==> src/rtl/timer_pkg.sv <==
// Shared encodings for the multi-channel timer: channel FSM states and mode values.
package timer_pkg;

    localparam logic [1:0] ST_IDLE   = 2'd0;
    localparam logic [1:0] ST_RUN    = 2'd1;
    localparam logic [1:0] ST_PAUSED = 2'd2;
    localparam logic [1:0] ST_DONE   = 2'd3;

    localparam logic MODE_ONESHOT  = 1'b0;
    localparam logic MODE_PERIODIC = 1'b1;

endpackage

==> src/rtl/timer_channel.sv <==
// One down-counting timer channel: FSM, count/reload registers and expiry pulse.
// TIMER_WARN_EN adds a registered pre-expiry warning output.
module timer_channel
    import timer_pkg::*;
#(
    parameter int unsigned CNT_W = 8
`ifdef TIMER_WARN_EN
    ,
    parameter int unsigned WARN_CNT = 3
`endif
) (
    input  logic             clock,
    input  logic             Reset_Sync,
    input  logic             tick,
    input  logic             start,
    input  logic [CNT_W-1:0] value,
    input  logic             mode,
    input  logic             pause,
    output logic             expired,
    output logic             running,
    output logic [CNT_W-1:0] remaining
`ifdef TIMER_WARN_EN
    ,
    output logic             warning
`endif
);

    logic [1:0]       state_q, state_d;
    logic [CNT_W-1:0] count_q, count_d;
    logic [CNT_W-1:0] reload_q, reload_d;
    logic             expired_q, expired_d;

    always_comb begin
        state_d   = state_q;
        count_d   = count_q;
        reload_d  = reload_q;
        expired_d = 1'b0;
        if (start) begin
            count_d  = value;
            reload_d = value;
            state_d  = pause ? ST_PAUSED : ST_RUN;
        end else begin
            case (state_q)
                ST_RUN: begin
                    if (pause) begin
                        state_d = ST_PAUSED;
                    end else if (count_q == '0) begin
                        // Zero load: fire once and stop, even in periodic mode.
                        expired_d = 1'b1;
                        state_d   = ST_DONE;
                    end else if (tick) begin
                        if (count_q == CNT_W'(1)) begin
                            expired_d = 1'b1;
                            if (mode == MODE_PERIODIC) begin
                                count_d = reload_q;
                            end else begin
                                count_d = '0;
                                state_d = ST_DONE;
                            end
                        end else begin
                            count_d = count_q - CNT_W'(1);
                        end
                    end
                end
                ST_PAUSED: begin
                    if (!pause) begin
                        state_d = ST_RUN;
                    end
                end
                default: ;
            endcase
        end
    end

    always_ff @(posedge clock) begin
        if (!Reset_Sync) begin
            state_q   <= ST_IDLE;
            count_q   <= '0;
            reload_q  <= '0;
            expired_q <= 1'b0;
        end else begin
            state_q   <= state_d;
            count_q   <= count_d;
            reload_q  <= reload_d;
            expired_q <= expired_d;
        end
    end

    assign expired   = expired_q;
    assign running   = (state_q == ST_RUN) || (state_q == ST_PAUSED);
    assign remaining = count_q;

`ifdef TIMER_WARN_EN
    logic warning_q, warning_d;

    // Computed from next-state values so it lines up with remaining.
    assign warning_d = ((state_d == ST_RUN) || (state_d == ST_PAUSED)) &&
                       (count_d != '0) && (count_d <= CNT_W'(WARN_CNT));

    always_ff @(posedge clock) begin
        if (!Reset_Sync) begin
            warning_q <= 1'b0;
        end else begin
            warning_q <= warning_d;
        end
    end

    assign warning = warning_q;
`endif

endmodule

==> src/rtl/multi_channel_timer.sv <==
// NUM_CH independent down-counting timers sharing a 1 Hz tick edge detector.
// TIMER_WARN_EN adds the per-channel Warning output.
module multi_channel_timer #(
    parameter int unsigned CNT_W    = 8,
    parameter int unsigned NUM_CH   = 2,
    parameter int unsigned WARN_CNT = 3
) (
    input  logic                    clock,
    input  logic                    Reset_Sync,
    input  logic                    Hz_1_Enable,
    input  logic [NUM_CH-1:0]       Start_Timer,
    input  logic [NUM_CH*CNT_W-1:0] Value,
    input  logic [NUM_CH-1:0]       Mode,
    input  logic [NUM_CH-1:0]       Pause,
    output logic [NUM_CH-1:0]       Expired,
    output logic [NUM_CH-1:0]       Running,
`ifdef TIMER_WARN_EN
    output logic [NUM_CH-1:0]       Warning,
`endif
    output logic [NUM_CH*CNT_W-1:0] Remaining
);

    logic hz_q;
    logic tick;

    always_ff @(posedge clock) begin
        if (!Reset_Sync) begin
            hz_q <= 1'b0;
        end else begin
            hz_q <= Hz_1_Enable;
        end
    end

    assign tick = Hz_1_Enable & ~hz_q;

    for (genvar i = 0; i < NUM_CH; i++) begin : g_ch
`ifdef TIMER_WARN_EN
        timer_channel #(
            .CNT_W   (CNT_W),
            .WARN_CNT(WARN_CNT)
        ) u_ch (
            .clock     (clock),
            .Reset_Sync(Reset_Sync),
            .tick      (tick),
            .start     (Start_Timer[i]),
            .value     (Value[i*CNT_W +: CNT_W]),
            .mode      (Mode[i]),
            .pause     (Pause[i]),
            .expired   (Expired[i]),
            .running   (Running[i]),
            .remaining (Remaining[i*CNT_W +: CNT_W]),
            .warning   (Warning[i])
        );
`else
        timer_channel #(
            .CNT_W(CNT_W)
        ) u_ch (
            .clock     (clock),
            .Reset_Sync(Reset_Sync),
            .tick      (tick),
            .start     (Start_Timer[i]),
            .value     (Value[i*CNT_W +: CNT_W]),
            .mode      (Mode[i]),
            .pause     (Pause[i]),
            .expired   (Expired[i]),
            .running   (Running[i]),
            .remaining (Remaining[i*CNT_W +: CNT_W])
        );
`endif
    end

endmodule

==> config.mk <==
export PLATFORM = ihp-sg13g2
export DESIGN_NAME = multi_channel_timer
export DESIGN_NICKNAME = d
export VERILOG_FILES = /design/src/rtl/timer_pkg.sv /design/src/rtl/timer_channel.sv /design/src/rtl/multi_channel_timer.sv
export SDC_FILE = /design/constraint.sdc
export NUM_CORES = 1
export LEC_CHECK = 0
export BUFFER_PORTS_ARGS = -buffer_cell sg13g2_buf_4
export CAP_MARGIN = 20
export CORE_MARGIN = 25
export CORE_UTILIZATION = 51
export CTS_CLUSTER_SIZE = 6
export DETAILED_ROUTE_END_ITERATION = 8
export PLACE_DENSITY = 0.77
export SLEW_MARGIN = 40
export SYNTH_ARGS = -nofsm -noshare
export SYNTH_HDL_FRONTEND = slang
export SYNTH_HIERARCHICAL = 1
export SYNTH_SLANG_ARGS = --single-unit
==> constraint.sdc <==
create_clock -name clock -period 1.21 [get_ports clock]
set_clock_uncertainty 0.2 [all_clocks]
set_input_delay 0.242 -clock clock [delete_from_list [all_inputs] [get_ports clock]]
set_output_delay 0.242 -clock clock [all_outputs]
set_load 0.02 [all_outputs]
==> ihp-sg13g2_excerpts/config.mk <==
# Some lines of ihp-sg13g2/config.mk
# A value set with ?= is a default, which the design's own settings replace.
export DONT_USE_CELLS += \
sg13g2_lgcp_1 \
sg13g2_sighold \
sg13g2_slgcp_1 \
sg13g2_dfrbp_2
export IO_PLACER_V ?= Metal2
export IO_PLACER_H ?= Metal3
export MIN_ROUTING_LAYER    ?= Metal2
export MAX_ROUTING_LAYER    ?= Metal5
==> ihp-sg13g2_excerpts/tech.lef <==
# Some lines of ihp-sg13g2/lef/sg13g2_tech.lef
LAYER Metal2
  TYPE ROUTING ;
  DIRECTION VERTICAL ;
  PITCH 0.48 ;
  WIDTH 0.20 ;
END Metal2
LAYER Metal3
  TYPE ROUTING ;
  DIRECTION HORIZONTAL ;
  PITCH 0.42 ;
  WIDTH 0.20 ;
END Metal3
LAYER Metal4
  TYPE ROUTING ;
  DIRECTION VERTICAL ;
  PITCH 0.48 ;
  WIDTH 0.20 ;
END Metal4
LAYER Metal5
  TYPE ROUTING ;
  DIRECTION HORIZONTAL ;
  PITCH 0.42 ;
  WIDTH 0.20 ;
END Metal5
# Some lines of ihp-sg13g2/lef/sg13g2_stdcell.lef
SITE CoreSite
  CLASS CORE ;
  SIZE 0.48 BY 3.78 ;
END CoreSite
==> ihp-sg13g2_excerpts/setRC.tcl <==
# Some lines of ihp-sg13g2/setRC.tcl
# kohm/um and pF/um, for estimates until the routed wires are extracted.
set_layer_rc -layer Metal2 -resistance 2.53519E-03 -capacitance 1.69121E-04
set_layer_rc -layer Metal3 -resistance 1.54329E-03 -capacitance 1.82832E-04
set_layer_rc -layer Metal4 -resistance 6.31424E-04 -capacitance 1.66454E-04
set_layer_rc -layer Metal5 -resistance 6.84051E-04 -capacitance 8.57431E-05
set_wire_rc -signal -resistance 2.07259E-03 -capacitance 1.73072E-04
set_wire_rc -clock -resistance 2.48603E-03 -capacitance 1.44812E-04
==> ihp-sg13g2_excerpts/cells.lib <==
/* An excerpt, not the whole library; the values are those that the flow read. Cells: for some kinds
   of gate, the type with the most instances after synthesis. It also covers part of the worst setup
   path after layout. Delay tables are given for some arcs of that path. Further tables are
   examples, with their first few index points only. Other cells, attributes and tables are omitted.
   */
/* ihp-sg13g2/lib/sg13g2_stdcell_typ_1p20V_25C.lib */
library (sg13g2_stdcell_typ_1p20V_25C) {
  delay_model : table_lookup;
  capacitive_load_unit (1,pf);
  leakage_power_unit : "1pW";
  time_unit : "1ns";
  voltage_unit : "1V";
  nom_temperature : 25;
  nom_voltage : 1.2;
  operating_conditions (sg13g2_stdcell_typ_1p20V_25C) {
    process : 1;
    temperature : 25;
    voltage : 1.2;
  }
  power_lut_template (POWER_7x7ds1) {
    variable_1 : input_transition_time;
    variable_2 : total_output_net_capacitance;
  }
  lu_table_template (TIMING_DELAY_7x7ds1) {
    variable_1 : input_net_transition;
    variable_2 : total_output_net_capacitance;
  }
  power_lut_template (passive_POWER_7x1ds1) {
    variable_1 : input_transition_time;
  }
  cell (sg13g2_and2_1) {
    area : 9.072;
    cell_leakage_power : 137.61;
    pin (X) {
      direction : "output";
      function : "(A*B)";
    }
    pin (A) {
      direction : "input";
      capacitance : 0.00254256;
      rise_capacitance : 0.00254437;
      fall_capacitance : 0.00254074;
    }
    pin (B) {
      direction : "input";
      capacitance : 0.00253612;
      rise_capacitance : 0.0025895;
      fall_capacitance : 0.00248274;
    }
  }
  cell (sg13g2_buf_8) {
    area : 23.5872;
    pin (X) {
      direction : "output";
      function : "A";
      timing () {
        related_pin : "A";
        timing_sense : positive_unate;
        timing_type : combinational;
        cell_rise (TIMING_DELAY_7x7ds1) {
          index_1 ("0.0186, 0.0966, 0.174, 0.3294, 0.6408, 1.263, 2.5074");
          index_2 ("0.001, 0.1872, 0.312, 0.5184, 0.864, 1.44, 2.4");
          values ( \
            "0.0558704, 0.128711, 0.172578, 0.244419, 0.365035, 0.565099, 0.898737", \
            "0.0936785, 0.167695, 0.211413, 0.283443, 0.403843, 0.604508, 0.938082", \
            "0.118276, 0.194256, 0.23788, 0.309986, 0.430223, 0.630608, 0.964049", \
            "0.153844, 0.234287, 0.277558, 0.348997, 0.468887, 0.668695, 1.00243", \
            "0.202884, 0.292883, 0.335451, 0.406911, 0.526009, 0.725633, 1.05896", \
            "0.269509, 0.377137, 0.419155, 0.489546, 0.608051, 0.806617, 1.13888", \
            "0.359444, 0.487487, 0.536873, 0.606497, 0.725066, 0.923544, 1.25452" \
          );
        }
      }
    }
    pin (A) {
      direction : "input";
      capacitance : 0.00856578;
      rise_capacitance : 0.00870885;
      fall_capacitance : 0.00842272;
    }
  }
  cell (sg13g2_dfrbpq_1) {
    area : 48.9888;
    cell_leakage_power : 510.516;
    pin (Q) {
      direction : "output";
      function : "IQ";
    }
    pin (CLK) {
      direction : "input";
      capacitance : 0.00276968;
      rise_capacitance : 0.00296935;
      fall_capacitance : 0.00253673;
      internal_power () {
        rise_power (passive_POWER_7x1ds1) {
          index_1 ("0.0186, 0.0966");
          values ( \
            "0.0110468, 0.0106605" \
          );
        }
      }
    }
    pin (D) {
      direction : "input";
      capacitance : 0.00141962;
      rise_capacitance : 0.00140953;
      fall_capacitance : 0.00142972;
    }
    pin (RESET_B) {
      direction : "input";
      capacitance : 0.00508666;
      rise_capacitance : 0.00509659;
      fall_capacitance : 0.00507838;
    }
    ff (IQ,IQN) {
      clear : "RESET_B'";
      clocked_on : "CLK";
      next_state : "D";
    }
  }
  cell (sg13g2_dfrbpq_2) {
    area : 50.8032;
    pin (Q) {
      direction : "output";
      function : "IQ";
      timing () {
        related_pin : "CLK";
        timing_sense : non_unate;
        timing_type : rising_edge;
        cell_fall (TIMING_DELAY_7x7ds1) {
          index_1 ("0.0186, 0.0966, 0.174, 0.3294, 0.6408, 1.263, 2.5074");
          index_2 ("0.001, 0.0468, 0.078, 0.1296, 0.216, 0.36, 0.6");
          values ( \
            "0.166796, 0.229169, 0.264228, 0.321604, 0.417295, 0.576601, 0.841756", \
            "0.204373, 0.266674, 0.301771, 0.359087, 0.454836, 0.614001, 0.879566", \
            "0.229688, 0.291984, 0.327085, 0.384473, 0.480137, 0.639458, 0.904642", \
            "0.266348, 0.328652, 0.363775, 0.42114, 0.516847, 0.676008, 0.941281", \
            "0.317347, 0.379652, 0.414753, 0.472102, 0.567793, 0.727, 0.992259", \
            "0.386113, 0.448498, 0.483598, 0.540978, 0.636648, 0.795895, 1.06114", \
            "0.47277, 0.535037, 0.570129, 0.627507, 0.723248, 0.882508, 1.14765" \
          );
        }
      }
    }
    pin (CLK) {
      direction : "input";
      capacitance : 0.00277906;
      rise_capacitance : 0.00297907;
      fall_capacitance : 0.00254571;
    }
    pin (D) {
      direction : "input";
      capacitance : 0.00142328;
      rise_capacitance : 0.00141333;
      fall_capacitance : 0.00143324;
    }
    pin (RESET_B) {
      direction : "input";
      capacitance : 0.00513072;
      rise_capacitance : 0.00514108;
      fall_capacitance : 0.00512209;
    }
    ff (IQ,IQN) {
      clear : "RESET_B'";
      clocked_on : "CLK";
      next_state : "D";
    }
  }
  cell (sg13g2_nand2_1) {
    area : 7.2576;
    cell_leakage_power : 81.2456;
    pin (Y) {
      direction : "output";
      function : "!(A*B)";
      internal_power () {
        related_pin : "B";
        rise_power (POWER_7x7ds1) {
          index_1 ("0.0186, 0.0966, 0.174");
          index_2 ("0.001, 0.0234");
          values ( \
            "0.00191815, 0.00206323", \
            "0.00176814, 0.00192937", \
            "0.00188254, 0.00186873" \
          );
        }
      }
    }
    pin (A) {
      direction : "input";
      capacitance : 0.00288593;
      rise_capacitance : 0.00292764;
      fall_capacitance : 0.00284422;
    }
    pin (B) {
      direction : "input";
      capacitance : 0.00297812;
      rise_capacitance : 0.00309603;
      fall_capacitance : 0.0028602;
    }
  }
  cell (sg13g2_o21ai_1) {
    area : 9.072;
    cell_leakage_power : 126.64;
    pin (Y) {
      direction : "output";
      function : "!((A1+A2)*B1)";
    }
    pin (A1) {
      direction : "input";
      capacitance : 0.00337155;
      rise_capacitance : 0.00346418;
      fall_capacitance : 0.00327892;
    }
    pin (A2) {
      direction : "input";
      capacitance : 0.0033406;
      rise_capacitance : 0.00352754;
      fall_capacitance : 0.00315366;
    }
    pin (B1) {
      direction : "input";
      capacitance : 0.00320963;
      rise_capacitance : 0.00329962;
      fall_capacitance : 0.00311964;
    }
  }
}
Use of the excerpt's cells after synthesis
Cells by type: dfrbpq_1 (count 39, area 1910.6 µm²); nand2_1 (count 29, area 210.5 µm²); o21ai_1 (count 22, area 199.6 µm²); and2_1 (count 19, area 172.4 µm²); buf_8 (count 4, area 94.3 µm²); other types (26) (count 157, area 1647.2 µm²); all cells (count 270, area 4234.5 µm²).

Worst setup path after layout, arc by arc
Extracted parasitics: loads include the wires, and delays are computed at the effective capacitance, not at the whole load.

Path type: register to register. Clock arrival at the launching flip-flop: 0.2173 ns.

Arc by arc: dfrbpq_2 (timing arc CLK -> Q, transitions rise -> fall, wire delay to the input 0.0000 ns, input slew 0.0397 ns, fanout 4, load capacitance 0.0229 pF, arc delay 0.2066 ns, arrival at the output 0.4239 ns); nor4_2 (timing arc B -> Y, transitions fall -> rise, wire delay to the input 0.0004 ns, input slew 0.0476 ns, fanout 2, load capacitance 0.0143 pF, arc delay 0.1960 ns, arrival at the output 0.6202 ns); and4_2 (timing arc A -> X, transitions rise -> rise, wire delay to the input 0.0002 ns, input slew 0.1747 ns, fanout 5, load capacitance 0.0321 pF, arc delay 0.2707 ns, arrival at the output 0.8911 ns); buf_8 (timing arc A -> X, transitions rise -> rise, wire delay to the input 0.0003 ns, input slew 0.1008 ns, fanout 2, load capacitance 0.0128 pF, arc delay 0.0997 ns, arrival at the output 0.9911 ns); a21o_1 (timing arc A1 -> X, transitions rise -> rise, wire delay to the input 0.0002 ns, input slew 0.0238 ns, fanout 1, load capacitance 0.0035 pF, arc delay 0.0911 ns, arrival at the output 1.0824 ns); a21o_1 (timing arc A2 -> X, transitions rise -> rise, wire delay to the input 0.0000 ns, input slew 0.0301 ns, fanout 1, load capacitance 0.0020 pF, arc delay 0.0928 ns, arrival at the output 1.1751 ns).

Arrival time: 1.1752 ns. Data required time: 1.1160 ns. Setup slack: -0.0591 ns.

==> qor.txt <==
Cell internal pwr: 0.00243 W
Placer Congestion: 0.513
Detail Placement HPWL: 7470 um
Taps Inserted: 0
Final setup vio count: 12
PwrDens: 508 mW/mm^2
Status: finished, violations left
Max Fclk: 788 MHz
Routed length on Metal2: 5230 um
Clk network pwr share: 0.207
Antenna viol nets, final: 0
H-Tree Depth: 3
Hold Crit Class: in2reg
Worst R2R Setup Slack: -0.06 ns
Net Sw Frac: 0.201
Seq/Total Area, Yosys: 0.451
Die Y-Extent: 141 um
CP top delay family: simple AND/OR/NAND/NOR gates
Final Hold Fails: 0
Clock Latency Late Sink: 0.22 ns
Initial antenna violation count: 0
Die Width: 141 um
Cell Chain, Critical Path: nor4_2 -> and4_2 -> buf_8 -> a21o_1 -> a21o_1
Synth unique cells: 31
Area Growth Syn to Fin: 41.2%
Crit path required time: 1.12 ns
Most used cell, CP: a21o_1
Reg power frac: 0.616
Combinational share of power: 0.177
Mapped Cells: 270
Syn Area/Cell: 15.7 um^2
Initial core utilization: 0.540
Total core area: 0.00785 mm^2
WL final: 9770 um
Fin area: 0.00598 mm^2
Fill cells: 369
Io pins: 45
Switching power: 0.000610 W
Placed Area: 0.00543 mm^2
Final Cycle Share: 1.05
Commonest non-fill, non-tap cells in the layout: buf_4, buf_1, tiehi, nand2_1, dfrbpq_1
CP arrival: 1.18 ns
Setup TNS: -0.419 ns
First-pass GRT wire length: 14900 um
Vias per std cell: 5.56
Gr ovfl total: 0
Synthesized area: 0.00423 mm^2
First-pass detailed-route iteration total: 4
Buf/Inv on CP: 1
Worst slew pin tran: 0.246 ns
DR top layer: Metal4
CTS tree: built
Largest net degree at the start of global routing: 9
Root Driver: buf_4
Max-slew violations: 0
Max_slew headroom: 0.902
1st-iter DRT viols: 130
#FFs+latches synth: 39
Critical Path Sink Type: flip-flop
Metal4 routed WL: 354 um
Worst Setup Start Kind: flip-flop
Leak: 156 nW
Clk sink count: 39
Vias in the first global route: 2437
Share of layout cells above drive strength 1: 0.268
Worst vdd ir: 4180 uV
CTS Buf Count: 9
Drc violations: 0
Worst path slowest cell: and4_2
Setup ws final: -0.0591 ns
Most common cell after layout, fill and taps aside: buf_4
# Max-Cap Violations: 0
Syn. warnings: 5
RSZ-0062 raised after global routing: yes
Worst-path fanout max: 5
Diodes inserted: 0
Minimum clock period: 1.27 ns
Core Rows: 23
Wire per inst: 22.9 um
Die area: 0.0199 mm^2
Detailed-route via count: 2370
Final nets: 447
CTS Buffer Depth: 2
Slowest Stage Delay on Critical Path: 0.27 ns
WL Metal3: 4180 um
Total track usage: 0.0668
Critical path class: reg2reg
Clock transition at the registers of the reported paths: 0.05 ns
Port bufs: 44
Max-fanout violation count: 0
Failing checks: negative setup slack
-- cell type report --
type	count	area, um^2	share of cell area
multi-input combinational	205	2160	0.361
sequential	39	1940	0.324
timing repair buffer	119	1380	0.230
tie	39	283	0.0473
clock buffer	14	167	0.0279
inverter	9	49.0	0.00819
clock inverter	1	5.44	0.000910
-- worst register-to-register path: cells and delay by family, from the launching register on --
family                 cells  stage delay, ns
AO/OA/AOI/OAI              2            0.18
buffers and inverters      1            0.10
AND/OR/NAND/NOR            2            0.47
flip-flops                 1            0.21
-- routing by layer --
layer	global-route usage	up-vias
Metal2	0.169	1048
Metal5	0	-
Metal4	0	0
Metal1	-	1254
Metal3	0.105	68
-- through the flow --
stage	hold WS, ns	setup slack [ns]	util	total power (W)	cells
3_3_place_gp	0.0929	-0.129	0.692	0.00235	394
6_report	0.0219	-0.0591	0.762	0.00304	426
2_1_floorplan	0.0781	-0.0300	-	0.00216	306
4_1_cts	0.00433	-0.0122	0.736	0.00301	418
5_1_grt	0.00833	-0.0945	0.762	0.00316	426
3_5_place_dp	0.0950	-0.177	0.692	0.00236	394
-- power groups by stage --
stage | Combinational, W | Clock, W | Sequential [W]
global route | 0.000588 | 0.000695 | 0.00187
finish | 0.000538 | 0.000627 | 0.00187
floorplan | 0.000246 | 0 | 0.00191
global placement | 0.000462 | 0 | 0.00189
CTS | 0.000497 | 0.000647 | 0.00187
detailed placement | 0.000470 | 0 | 0.00189
-- sequential cells by signal (all words and copies together) (netlist names) --
register	flops
g_ch.u_ch/remaining	16
hz_q	1
g_ch.u_ch/reload_q	16
g_ch.u_ch/expired	2
g_ch.u_ch/state_q	4
-- what timing repair did --
item	CTS	global route
pin swaps	7	34
hold endpoints to repair	11	1
hold buffers	8	1
setup buffers	2	8
resized for setup	7	25
setup endpoints to repair	10	22
-- kinds of logic after synthesis --
group	synth area share
AO/OA/AOI/OAI	0.142
XOR/XNOR	0.0206
buffers and inverters	0.0544
flip-flops	0.451
multiplexers	0.0343
other	0.00514
AND/OR/NAND/NOR	0.292
-- synthesized netlist by cell type, drive strengths merged --
library cell,instances,area [um^2]
inv,9,49.0
nand2,29,210
nor3,14,134
nor4,7,131
a21o,4,50.8
a21oi,19,178
a221oi,6,87.1
tiehi,3,21.8
nand4,4,43.5
or2,3,27.2
buf,14,181
mux2,8,145
nand3,20,181
nor2,17,131
and2,19,172
o21ai,22,200
xor2,4,58.1
nor2b,8,79.8
dfrbpq,39,1910
xnor2,2,29.0
and4,3,43.5
nand2b,5,45.4
a22oi,8,86.8
and3,3,38.1
-- worst paths after layout --
check,start,to,cells after the start
worst max register to register,g_ch[1].u_ch/remaining[4]$_SDFFE_PN0P_,g_ch[1].u_ch/remaining[5]$_SDFFE_PN0P_,5
worst min register to register,g_ch[1].u_ch/reload_q[2]$_SDFFE_PN0P_,g_ch[1].u_ch/reload_q[2]$_SDFFE_PN0P_,2
worst min-delay path,Start_Timer[1],g_ch[1].u_ch/reload_q[1]$_SDFFE_PN0P_,3
worst max-delay path,g_ch[1].u_ch/remaining[4]$_SDFFE_PN0P_,g_ch[1].u_ch/remaining[5]$_SDFFE_PN0P_,5
Power figures use the tool's default switching activity.
